<file path="src/rtl/data_sync_pkg.sv">
// Shared constants and helpers for the multi-channel bus synchroniser.
package data_sync_pkg;

  localparam int unsigned EDGE_RISE = 0;
  localparam int unsigned EDGE_FALL = 1;
  localparam int unsigned EDGE_BOTH = 2;

  localparam int unsigned OVR_CNT_W = 8;

  // LSB position of channel ch inside a flattened per-channel bus of width w.
  function automatic int unsigned ch_lsb(input int unsigned ch, input int unsigned w);
    return ch * w;
  endfunction

endpackage

</file>
<file path="src/rtl/data_sync_ch.sv">
// One channel: enable synchroniser, edge detect, capture register, valid/ready
// handshake and sticky overrun. Optional saturating counter under DATA_SYNC_OVR_CNT_EN.
module data_sync_ch
  import data_sync_pkg::*;
#(
  parameter int unsigned NUM_STAGES = 2,
  parameter int unsigned BUS_WIDTH  = 8,
  parameter int unsigned EDGE_MODE  = EDGE_RISE
) (
  input  logic                 CLK,
  input  logic                 RST,
  input  logic [BUS_WIDTH-1:0] unsync_bus,
  input  logic                 bus_enable,
  input  logic                 sync_ready,
  input  logic                 ovr_clr,
  output logic [BUS_WIDTH-1:0] sync_bus,
  output logic                 sync_valid,
  output logic                 enable_pulse,
  output logic                 overrun
`ifdef DATA_SYNC_OVR_CNT_EN
  ,
  output logic [OVR_CNT_W-1:0] ovr_count
`endif
);

  logic [NUM_STAGES-1:0] sync_q, sync_d;
  logic                  prev_q, prev_d;
  logic [BUS_WIDTH-1:0]  bus_q, bus_d;
  logic                  valid_q, valid_d;
  logic                  ovr_q, ovr_d;
  logic                  rise, fall, edge_det, ovr_event;

  always_comb begin
    sync_d    = {sync_q[NUM_STAGES-2:0], bus_enable};
    prev_d    = sync_q[NUM_STAGES-1];
    rise      = sync_q[NUM_STAGES-1] & ~prev_q;
    fall      = ~sync_q[NUM_STAGES-1] & prev_q;
    if (EDGE_MODE == EDGE_BOTH)      edge_det = rise ^ fall;
    else if (EDGE_MODE == EDGE_FALL) edge_det = fall;
    else                             edge_det = rise;
    // A capture that lands on a stalled valid word overwrites it and flags overrun.
    ovr_event = edge_det & valid_q & ~sync_ready;
    bus_d     = edge_det ? unsync_bus : bus_q;
    valid_d   = edge_det | (valid_q & ~sync_ready);
    ovr_d     = ovr_event | (ovr_q & ~ovr_clr);
  end

  always_ff @(posedge CLK or negedge RST) begin
    if (!RST) begin
      sync_q  <= '0;
      prev_q  <= 1'b0;
      bus_q   <= '0;
      valid_q <= 1'b0;
      ovr_q   <= 1'b0;
    end else begin
      sync_q  <= sync_d;
      prev_q  <= prev_d;
      bus_q   <= bus_d;
      valid_q <= valid_d;
      ovr_q   <= ovr_d;
    end
  end

  assign sync_bus     = bus_q;
  assign sync_valid   = valid_q;
  assign enable_pulse = edge_det;
  assign overrun      = ovr_q;

`ifdef DATA_SYNC_OVR_CNT_EN
  logic [OVR_CNT_W-1:0] cnt_q, cnt_d;

  always_comb begin
    if (ovr_clr)                       cnt_d = {{(OVR_CNT_W-1){1'b0}}, ovr_event};
    else if (ovr_event && cnt_q != '1) cnt_d = cnt_q + 1'b1;
    else                               cnt_d = cnt_q;
  end

  always_ff @(posedge CLK or negedge RST) begin
    if (!RST) cnt_q <= '0;
    else      cnt_q <= cnt_d;
  end

  assign ovr_count = cnt_q;
`endif

endmodule

</file>
<file path="src/rtl/data_sync_mc.sv">
// Multi-channel bus synchroniser top: NUM_CH independent data_sync_ch instances.
// Optional per-channel overrun counters are built when DATA_SYNC_OVR_CNT_EN is defined.
module data_sync_mc
  import data_sync_pkg::*;
#(
  parameter int unsigned NUM_STAGES = 2,
  parameter int unsigned BUS_WIDTH  = 8,
  parameter int unsigned NUM_CH     = 2,
  parameter int unsigned EDGE_MODE  = EDGE_RISE
) (
  input  logic                        CLK,
  input  logic                        RST,
  input  logic [NUM_CH*BUS_WIDTH-1:0] unsync_bus,
  input  logic [NUM_CH-1:0]           bus_enable,
  input  logic [NUM_CH-1:0]           sync_ready,
  input  logic [NUM_CH-1:0]           ovr_clr,
  output logic [NUM_CH*BUS_WIDTH-1:0] sync_bus,
  output logic [NUM_CH-1:0]           sync_valid,
  output logic [NUM_CH-1:0]           enable_pulse,
  output logic [NUM_CH-1:0]           overrun
`ifdef DATA_SYNC_OVR_CNT_EN
  ,
  output logic [NUM_CH*OVR_CNT_W-1:0] ovr_count
`endif
);

  for (genvar g = 0; g < NUM_CH; g++) begin : g_ch
    data_sync_ch #(
      .NUM_STAGES(NUM_STAGES),
      .BUS_WIDTH (BUS_WIDTH),
      .EDGE_MODE (EDGE_MODE)
    ) u_ch (
      .CLK         (CLK),
      .RST         (RST),
      .unsync_bus  (unsync_bus[ch_lsb(g, BUS_WIDTH) +: BUS_WIDTH]),
      .bus_enable  (bus_enable[g]),
      .sync_ready  (sync_ready[g]),
      .ovr_clr     (ovr_clr[g]),
      .sync_bus    (sync_bus[ch_lsb(g, BUS_WIDTH) +: BUS_WIDTH]),
      .sync_valid  (sync_valid[g]),
      .enable_pulse(enable_pulse[g]),
      .overrun     (overrun[g])
`ifdef DATA_SYNC_OVR_CNT_EN
      ,
      .ovr_count   (ovr_count[ch_lsb(g, OVR_CNT_W) +: OVR_CNT_W])
`endif
    );
  end

endmodule

</file>
<file path="config.mk">
export PLATFORM = ihp-sg13g2
export DESIGN_NAME = data_sync_mc
export DESIGN_NICKNAME = d
export VERILOG_FILES = /design/src/rtl/data_sync_pkg.sv /design/src/rtl/data_sync_ch.sv /design/src/rtl/data_sync_mc.sv
export SDC_FILE = /design/constraint.sdc
export NUM_CORES = 1
export LEC_CHECK = 0
export BUFFER_PORTS_ARGS = -buffer_cell sg13g2_buf_2
export CORE_AREA = 25 25 88 91
export DETAILED_ROUTE_END_ITERATION = 7
export DIE_AREA = 0 0 113 116
export PLACE_DENSITY_LB_ADDON = 0.2
export SYNTH_ARGS = -nofsm -noshare
export SYNTH_HDL_FRONTEND = slang
export SYNTH_SLANG_ARGS = --single-unit
</file>
<file path="constraint.sdc">
create_clock -name CLK -period 1.1 [get_ports CLK]
set_clock_uncertainty 0.2 [all_clocks]
set_input_delay 0.22 -clock CLK [delete_from_list [all_inputs] [get_ports CLK]]
set_output_delay 0.22 -clock CLK [all_outputs]
set_load 0.005 [all_outputs]
</file>
==> key figures, run 1 <==
Worst setup path
  – Critical Path Sink Type: primary output
  – Critical Path RT: 0.68 ns
  – Worst-path cell chain: nand2b_2 > inv_8 > buf_16 > buf_8
  – CP max stage delay: 0.18 ns
  – Worst setup SP type: register
  – Worst EP arrival: 0.69 ns
  – Slowest CP cell: dfrbpq_1
  – CP Max Fanout: 2
  – WS Path Type: register to primary output

Pwr
  – Total chip power: a little under 2 mW
  – Leak Pwr: 112 nW
  – Max VDD drop: 5.94 mV
  – Power density over the cells: 739 mW/mm^2

Floorplan
  – Top Ports: 46
  – Tapcell Cnt: 0
  – Full die area: 0.0131 sq mm
  – Initial Utilization: 0.434
  – Chip width: 113 microns
  – Die height: 116 microns
  – CORE AREA: 0.00401 sq mm
  – Rows: 17

Synthesis
  – Syn Nets: 84
  – Synthesized area per cell: 29.0 sq um
  – Synthesized area: 0.00174 sq mm
  – Synth unique cells: 8
  – Synth Warn #: 1
  – Synthesized flop and latch total: 26
  – Cells after Synth: 60
  – Sequential-to-total area share from yosys stat: 0.731

Clock tree
  – Clock slew at reported path FFs: 0.07 ns
  – TritonCTS Sinks: 26
  – Root Buffer: buf_2
  – CTS tree: built
  – CTS Buffer Depth: 2
  – Number of CTS-inserted buffers: 5
  – H-tree depth: 2
  – Worst-skew pair later-pin latency: 0.20 ns

Layout
  – Final net count: 160
  – Ant diodes: 0
  – Fraction of layout cells with a size suffix above 1: 0.426
  – Area delta synth->final: 50.7%

Timing
  – RSZ-0062 raised after global routing: true
  – Final period util: 1.01
  – Max-fanout violation count: 0
  – Hold WS: 0.00325 ns
  – Post-layout min period: 1.11 ns
  – Final hold vios: 0
  – Final number of setup-violating endpoints: 1
  – Slew Viols, Final: 0
  – Fmax: approximately 0.90 GHz
  – Relative slew slack: 0.934
  – Worst slew pin tran: between 0.15 and 0.2 ns
  – Setup ws final: -0.0122 ns

GRT
  – Initial antenna violation count: 0
  – GR Util All Layers: 0.0387
  – Vias in the first global route: 702
  – First-pass GRT wire length: 5.13 mm
  – Gr ovfl total: 0
  – Largest net degree at the start of global routing: 9

Detailed routing
  – Routed vias/inst: 4.61
  – Post-DRT Antenna Nets: 0
  – WL/cell: 26.0 microns
  – Pre-antenna DRT Iters: 4
  – Final WL: 3.53 mm
  – 1st-iter DRT viols: 30
  – Via count: 627
  – DRC Markers: 0

Placement
  – Post-DP HPWL: approximately 2.7 mm
  – IO Port Bufs: 45
  – Final GP Congestion: 0.522

Hold path
  – Min-Delay Path Class: register to register

Status
  – Status: complete, but fails checks
  – Failing checks: negative setup slack

Run
  – Max Cap Viol: 0
[worst max-delay path: cells and delay by family (launching register included)]
| family | cells | cell delay, ns |
|---|---|---|
| flops | 1 | 0.18 |
| buf+inv | 3 | 0.16 |
| simple gates | 1 | 0.14 |
[metal layers]
| layer | part of all wire | vias up | GRT usage | wire length, microns |
|---|---|---|---|---|
| Metal1 | - | 368 | - | - |
| Metal2 | 0.64 | 259 | 0.108 | 2280 |
| Metal3 | 0.36 | 0 | 0.0521 | 1260 |
| Metal4 | 0 | 0 | 0 | 0 |
| Metal5 | 0 | - | 0 | 0 |
[Yosys cell counts]
library cell,number,area [sq um]
buf_1,6,43.5
o21ai_1,2,18.1
inv_8,2,36.3
mux2_1,16,290
nand2b_1,4,36.3
nand2_1,2,14.5
nand2b_2,2,29.0
dfrbpq_1,26,1270
[path summary, 6_finish.rpt]
kind,startpoint,endpoint,slack [ns],cells after the start
max in group asynchronous,RST,g_ch[1].u_ch.sync_bus[0],0.44,2
min in group asynchronous,RST,g_ch[0].u_ch.sync_bus[3],0.03,1
worst min register to register,g_ch[1].u_ch.sync_q[0],g_ch[1].u_ch.sync_q[1],0.003,0
worst max-delay path,g_ch[0].u_ch.prev_q,enable_pulse[0],-0.01,4
worst max register to register,g_ch[0].u_ch.prev_q,g_ch[0].u_ch.sync_bus[1],0.04,5
worst min-delay path,g_ch[1].u_ch.sync_q[0],g_ch[1].u_ch.sync_q[1],0.003,0
[sequential cells by signal, summed over array words and instances, names as in the netlist]
signal                flops
g_ch.u_ch.sync_bus       16
g_ch.u_ch.sync_q          4
g_ch.u_ch.overrun         2
g_ch.u_ch.prev_q          2
g_ch.u_ch.sync_valid      2
[power by group]
| part | switching [mW] | total [mW] | internal [mW] |
|---|---|---|---|
| registers | 0.0314 | 1.40 | 1.37 |
| logic | 0.0817 | 0.258 | 0.176 |
| clock network | 0.181 | 0.278 | 0.0967 |
| total | 0.294 | 1.94 | 1.65 |
[what timing repair did]
item / CTS / global route
gates resized for setup: 5 / 2
setup endpoints to repair: 2 / 2
setup buffers: 4 / 2
hold endpoints to repair: 14 / 5
hold buffers: 14 / 5
[through the flow]
step | instance area (sq um) | utilization | setup WS (ns) | setup TNS, ns | instances
after global placement | 2180 | 0.544 | 0.185 | 0 | 105
final | 2630 | 0.655 | -0.0122 | -0.0122 | 136
after floorplan | 1740 | - | 0.263 | 0 | 60
after CTS | 2570 | 0.641 | -0.0319 | -0.0580 | 130
after detailed placement | 2180 | 0.544 | 0.177 | 0 | 105
after global routing | 2630 | 0.655 | -0.0566 | -0.0566 | 136
[area by class of cell]
class,count,area [sq um]
inverters,2,36.3
clock inverters,2,10.9
fillers,182,1380
multi-input cells,26,388
repair buffers,75,869
flip-flops and latches,26,1280
clock buffers,5,45.4
[cells by family (layout without fill, tap and decap cells)]
group | count (synthesis) | count (layout) | share of synthesized area
DFF | 26 | 26 | 0.731
muxes | 16 | 16 | 0.167
and+or+nand+nor | 8 | 8 | 0.0458
buffers and inverters | 8 | 84 | 0.0458
AOI/OAI and AO/OA | 2 | 2 | 0.0104
[cells in the final DEF, fill, tap and decap left out]
| cell type | netlist | routed |
|---|---|---|
| buf_1 | 6 | 8 |
| buf_16 | 0 | 1 |
| buf_2 | 0 | 50 |
| buf_8 | 0 | 2 |
| dfrbpq_1 | 26 | 25 |
| dfrbpq_2 | 0 | 1 |
| dlygate4sd3_1 | 0 | 19 |
| inv_1 | 0 | 2 |
| inv_8 | 2 | 2 |
| mux2_1 | 16 | 16 |
| nand2_1 | 2 | 2 |
| nand2b_1 | 4 | 4 |
| nand2b_2 | 2 | 2 |
| o21ai_1 | 2 | 2 |
(Power assumes the default switching activity.)
==> run 2: changes to the inputs <==
--- a/config.mk
+++ b/config.mk
@@ -6,9 +6,9 @@
 export NUM_CORES = 1
 export LEC_CHECK = 0
 export BUFFER_PORTS_ARGS = -buffer_cell sg13g2_buf_2
-export CORE_AREA = 25 25 88 91
+export CORE_AREA = 20 20 83 86
 export DETAILED_ROUTE_END_ITERATION = 7
-export DIE_AREA = 0 0 113 116
+export DIE_AREA = 0 0 103 106
 export PLACE_DENSITY_LB_ADDON = 0.2
 export SYNTH_ARGS = -nofsm -noshare
 export SYNTH_HDL_FRONTEND = slang
==> key figures, run 2 (synthesized netlist as in run 1, its figures left out) <==
Layout
  – Multi-input logic area: 388 sq um (unchanged)
  – Ant diodes: 0 (unchanged)
  – Highest-count cells in the layout ignoring fill and taps: buf_2, dfrbpq_1, dlygate4sd3_1 (unchanged)
  – Area delta synth->final: 48.9% (was 50.7%)
  – Fraction of layout cells with a size suffix above 1: 0.413 (was 0.426)
  – Most common cell after layout, fill and taps aside: buf_2 (unchanged)
  – Max FFs per register: 16 (unchanged)
  – Final net count: 162 (was 160)
  – Sequential Area: 0.00127 sq mm (was 0.00128 sq mm)
  – Final Util: 0.687 (was 0.655)
  – Fill count: 172 (was 182)

Clock tree
  – CTS tree: built (unchanged)
  – Clock slew at reported path FFs: 0.07 ns (about the same)
  – Number of CTS-inserted buffers: 5 (unchanged)
  – CTS Buffer Depth: 2 (unchanged)
  – H-tree depth: 2 (unchanged)
  – Worst-skew pair later-pin latency: 0.20 ns (about the same)
  – TritonCTS Sinks: 26 (unchanged)
  – Root Buffer: buf_2 (unchanged)

Timing
  – Worst slew pin tran: 0.110 ns (was 0.164 ns)
  – Final hold vios: 0 (unchanged)
  – Max-fanout violation count: 0 (unchanged)
  – Setup ws final: 0.0452 ns (was -0.0122 ns)
  – Final number of setup-violating endpoints: 0 (was 1)
  – Relative slew slack: 0.956 (was 0.934)
  – Post-layout min period: 1.05 ns (was 1.11 ns)
  – Slew Viols, Final: 0 (unchanged)
  – Final period util: 0.959 (was 1.01)
  – RSZ-0062 raised after global routing: true (unchanged)
  – Fmax: 0.948 GHz (was 0.899 GHz)

Detailed routing
  – DRC Markers: 0 (unchanged)
  – Post-DRT Antenna Nets: 0 (unchanged)
  – Routed vias/inst: 4.70 (was 4.61)
  – 1st-iter DRT viols: 8 (was 30)
  – Final WL: 3.51 mm (was 3.53 mm)
  – WL/cell: 25.4 microns (was 26.0 microns)
  – Pre-antenna DRT Iters: 4 (unchanged)
  – Via count: 648 (was 627)

Worst setup path
  – Slowest CP cell: dfrbpq_1 (unchanged)
  – Worst-path cell chain: nand2b_2 > inv_8 > buf_8 (was nand2b_2 > inv_8 > buf_16 > buf_8)
  – Worst EP arrival: 0.63 ns (was 0.69 ns)
  – WS Path Type: register to primary output (unchanged)
  – Critical Path RT: 0.68 ns (about the same)
  – Worst setup SP type: register (unchanged)
  – CP Max Fanout: 5 (was 2)
  – Critical Path Sink Type: primary output (unchanged)
  – CP max stage delay: 0.18 ns (about the same)

Floorplan
  – Top Ports: 46 (unchanged)
  – Chip width: 103 microns (was 113 microns)
  – Initial Utilization: 0.462 (was 0.434)
  – Rows: 16 (was 17)
  – Die height: 106 microns (was 116 microns)
  – CORE AREA: 0.00377 sq mm (was 0.00401 sq mm)
  – Full die area: 0.0109 sq mm (was 0.0131 sq mm)
  – Tapcell Cnt: 0 (unchanged)

Placement
  – IO Port Bufs: 45 (unchanged)
  – Final GP Congestion: 0.567 (was 0.522)
  – Pre-CTS setup slack: 0.127 ns (was 0.177 ns)
  – Post-DP HPWL: 2.49 mm (was 2.74 mm)

GRT
  – Vias in the first global route: 652 (was 702)
  – Global routing usage on Metal3: 0.0734 (was 0.0521)
  – GR Util All Layers: 0.0420 (was 0.0387)
  – GR peak layer: Metal2 (unchanged)
  – Largest net degree at the start of global routing: 9 (unchanged)
  – Initial antenna violation count: 0 (unchanged)
  – Gr ovfl total: 0 (unchanged)
  – Routing usage on Metal2: 0.0979 (was 0.108)
  – Metal4 Usage GRT: 0 (unchanged)
  – First-pass GRT wire length: 4.64 mm (was 5.13 mm)

Pwr
  – Power density over the cells: 745 mW/mm^2 (was 739 mW/mm^2)
  – Max VDD drop: 4.36 mV (was 5.94 mV)
  – Total chip power: 1.93 mW (was 1.94 mW)
  – Leak Pwr: 96.7 nW (was 112 nW)

Run
  – Max Cap Viol: 0 (unchanged)

Hold path
  – Min-Delay Path Class: register to register (unchanged)

Status
  – Status: finished, final reports clean (was complete, but fails checks)
[run 2: critical path: cells and delay by family (launching register included)]
family / cells / cell delay, ns
simple gates: 1 / 0.15
buf+inv: 2 / 0.11
flops: 1 / 0.18
[run 2: path summary, 6_finish.rpt]
check	startpoint	end	slack (ns)	depth (start not counted)
setup reg to reg	g_ch[1].u_ch.prev_q	g_ch[1].u_ch.sync_bus[1]	0.05	5
hold / removal	g_ch[0].u_ch.sync_q[0]	g_ch[0].u_ch.sync_q[1]	0.005	0
max in group asynchronous	RST	g_ch[1].u_ch.sync_q[0]	0.45	2
min in group asynchronous	RST	g_ch[1].u_ch.sync_bus[1]	0.05	1
setup / recovery	g_ch[0].u_ch.prev_q	enable_pulse[0]	0.05	3
hold reg to reg	g_ch[0].u_ch.sync_q[0]	g_ch[0].u_ch.sync_q[1]	0.005	0
[run 2: per-layer routing]
metal	wire (microns)	vias up
Metal1	-	371
Metal2	1860	277
Metal3	1650	0
Metal4	0	0
Metal5	0	-
[run 2: report_power, final]
group	switching, mW	internal, mW
Sequential	0.0318	1.37
Combinational	0.0816	0.170
Clock	0.180	0.0969
[run 2: cell type report]
type | instances | area share
sequential | 26 | 0.491
timing repair buffer | 77 | 0.323
multi-input combinational | 26 | 0.150
clock buffer | 5 | 0.0175
inverter | 2 | 0.0140
clock inverter | 2 | 0.00420
[run 2: what timing repair did]
item                                   CTS  global route
hold buffers                             5            13
gates resized for setup                  0             2
setup endpoints to repair                0             2
setup buffers                            0             8
endpoints found under the hold margin    5            13
[run 2: stage by stage]
step,TNS [ns],cells,hold WS (ns),instance area [sq um]
6_report,0,138,0.00504,2590
5_1_grt,-0.0137,138,0.00779,2590
4_1_cts,0,117,0.00155,2290
3_5_place_dp,0,105,-0.0142,2150
3_3_place_gp,0,105,-0.0138,2150
2_1_floorplan,0,60,-0.0164,1740
==> run 3: changes to the inputs <==
--- a/config.mk
+++ b/config.mk
@@ -9,6 +9,7 @@
 export CORE_AREA = 20 20 83 86
 export DETAILED_ROUTE_END_ITERATION = 7
 export DIE_AREA = 0 0 103 106
+export GPL_TIMING_DRIVEN = 0
 export PLACE_DENSITY_LB_ADDON = 0.2
 export SYNTH_ARGS = -nofsm -noshare
 export SYNTH_HDL_FRONTEND = slang
==> key figures, run 3 (synthesized netlist as in run 1, its figures left out) <==
Timing
  – Slew Viols, Final: 0 (unchanged)
  – Final number of setup-violating endpoints: 1 (was 0)
  – Final hold vios: 0 (unchanged)
  – Hold WS: 0.00291 ns (was 0.00504 ns)
  – RSZ-0062 raised after global routing: true (unchanged)
  – Final period util: 1.01 (was 0.959)
  – Max-fanout violation count: 0 (unchanged)
  – Relative slew slack: 0.910 (was 0.956)
  – Worst slew pin tran: 0.225 ns (was 0.110 ns)
  – Fmax: 0.899 GHz (was 0.948 GHz)
  – Post-layout min period: 1.11 ns (was 1.05 ns)
  – Setup ws final: -0.0129 ns (was 0.0452 ns)
  – TNS Setup: -0.0129 ns (was 0 ns)

Detailed routing
  – Pre-antenna DRT Iters: 4 (unchanged)
  – Metal4 wire len: 0 microns (unchanged)
  – DRC Markers: 0 (unchanged)
  – Metal3 routed WL: 1.77 mm (was 1.65 mm)
  – Post-DRT Antenna Nets: 0 (unchanged)
  – WL/cell: 26.1 microns (was 25.4 microns)
  – DRT Metal2 WL: 1.96 mm (was 1.86 mm)
  – Routed vias/inst: 4.85 (was 4.70)
  – Via count: 694 (was 648)
  – Final WL: 3.73 mm (was 3.51 mm)
  – 1st-iter DRT viols: 11 (was 8)

Layout
  – Final net count: 167 (was 162)
  – Ant diodes: 0 (unchanged)
  – Fraction of layout cells with a size suffix above 1: 0.399 (was 0.413)
  – Highest-count cells in the layout ignoring fill and taps: buf_2, dfrbpq_1, dlygate4sd3_1 (unchanged)
  – Fill count: 156 (was 172)
  – Most common cell after layout, fill and taps aside: buf_2 (unchanged)
  – Max FFs per register: 16 (unchanged)
  – Area delta synth->final: 53.3% (was 48.9%)
  – Fin cells: 143 (was 138)
  – Final Util: 0.708 (was 0.687)

Status
  – Failing checks: negative setup slack
  – Status: complete, but fails checks (was finished, final reports clean)

Clock tree
  – CTS Buffer Depth: 2 (unchanged)
  – CTS tree: built (unchanged)
  – H-tree depth: 2 (unchanged)
  – Root Buffer: buf_2 (unchanged)
  – Worst-skew pair later-pin latency: 0.20 ns (about the same)
  – TritonCTS Sinks: 26 (unchanged)
  – Clock slew at reported path FFs: 0.07 ns (about the same)
  – Number of CTS-inserted buffers: 5 (unchanged)

Floorplan
  – Rows: 16 (unchanged)
  – Chip width: 103 microns (unchanged)
  – Die height: 106 microns (unchanged)
  – Initial Utilization: 0.462 (unchanged)
  – Tapcell Cnt: 0 (unchanged)
  – Top Ports: 46 (unchanged)
  – CORE AREA: 0.00377 sq mm (unchanged)
  – Full die area: 0.0109 sq mm (unchanged)

Worst setup path
  – Worst EP arrival: 0.69 ns (was 0.63 ns)
  – Critical Path Sink Type: primary output (unchanged)
  – Slowest CP cell: dfrbpq_1 (unchanged)
  – CP Max Fanout: 3 (was 5)
  – Worst-path cell chain: nand2b_2 > inv_8 > buf_8 > buf_8 (was nand2b_2 > inv_8 > buf_8)
  – Worst setup SP type: register (unchanged)
  – Buf+Inv Stages, Crit Path: 3 (was 2)
  – Most frequent cell on the critical path: buf_8
  – CP max stage delay: 0.18 ns (about the same)
  – Critical Path RT: 0.68 ns (about the same)
  – WS Path Type: register to primary output (unchanged)
  – Cell family with most CP delay: flip-flops (unchanged)

GRT
  – First-pass GRT wire length: 5.53 mm (was 4.64 mm)
  – Vias in the first global route: 779 (was 652)
  – GR Util All Layers: 0.0505 (was 0.0420)
  – Largest net degree at the start of global routing: 9 (unchanged)
  – Initial antenna violation count: 0 (unchanged)
  – Gr ovfl total: 0 (unchanged)

Placement
  – Post-Place Cells: 111 (was 105)
  – Pre-CTS setup slack: -0.0652 ns (was 0.127 ns)
  – Post-DP HPWL: 2.59 mm (was 2.49 mm)
  – Final GP Congestion: 0.568 (was 0.567)
  – IO Port Bufs: 45 (unchanged)

Pwr
  – Power density over the cells: 731 mW/mm^2 (was 745 mW/mm^2)
  – Leak Pwr: 95.5 nW (was 96.7 nW)
  – Max VDD drop: 4.81 mV (was 4.36 mV)

Run
  – Max Cap Viol: 0 (unchanged)

Hold path
  – Min-Delay Path Class: register to register (unchanged)
## run 3: changes by cell type in the layout (fill, tap and decap cells not counted)
cell / change
dlygate4sd3_1: +3
buf_1: +2
buf_2: -1
buf_8: +1
## run 3: cell type report
cell class	count	area [sq um]	share of cell area
Buffer	5	52.6	0.0197
Clock buffer	5	45.4	0.0170
Clock inverter	2	10.9	0.00408
Inverter	2	36.3	0.0136
Multi-Input combinational cell	26	388	0.145
Sequential cell	26	1270	0.477
Timing Repair Buffer	77	864	0.323
## run 3: path summary, 6_finish.rpt
check / from / to / slack, ns / cells past startpoint
setup / recovery: g_ch[1].u_ch.prev_q / enable_pulse[1] / -0.01 / 4
hold / removal: g_ch[1].u_ch.sync_q[0] / g_ch[1].u_ch.sync_q[1] / 0.003 / 0
setup reg to reg: g_ch[0].u_ch.prev_q / g_ch[0].u_ch.sync_bus[3] / 0.11 / 4
hold reg to reg: g_ch[1].u_ch.sync_q[0] / g_ch[1].u_ch.sync_q[1] / 0.003 / 0
max in group asynchronous: RST / g_ch[1].u_ch.sync_valid / 0.21 / 3
min in group asynchronous: RST / g_ch[0].u_ch.sync_bus[7] / 0.16 / 2
## run 3: stage by stage
stage,cell area (sq um),power [mW]
global placement,2150,1.62
detailed placement,2190,1.63
CTS,2620,1.96
floorplan,1740,1.50
global route,2670,2.03
finish,2670,1.95
## run 3: what timing repair did
item	CTS	global route
hold buffers	15	6
resized for setup	9	5
pin swaps	0	0
setup buffers	6	1
endpoints found under the hold margin	15	6
endpoints found under the setup margin	2	9
## run 3: routing by layer
| metal | up-vias | global-route usage | part of all wire |
|---|---|---|---|
| Metal5 | - | 0 | 0 |
| Metal4 | 0 | 0 | 0 |
| Metal3 | 0 | 0.0856 | 0.48 |
| Metal2 | 313 | 0.121 | 0.52 |
| Metal1 | 381 | - | - |
## run 3: worst register-to-register path: cells and delay by family, from the launching register on
| kind | cells | stage delay (ns) |
|---|---|---|
| buf+inv | 2 | 0.17 |
| simple gates | 1 | 0.14 |
| flops | 1 | 0.18 |
| mux | 1 | 0.19 |
## run 3: report_power, final
| group | switching, mW | internal (mW) |
|---|---|---|
| registers | 0.0318 | 1.37 |
| clock network | 0.185 | 0.0967 |
| logic | 0.0868 | 0.180 |
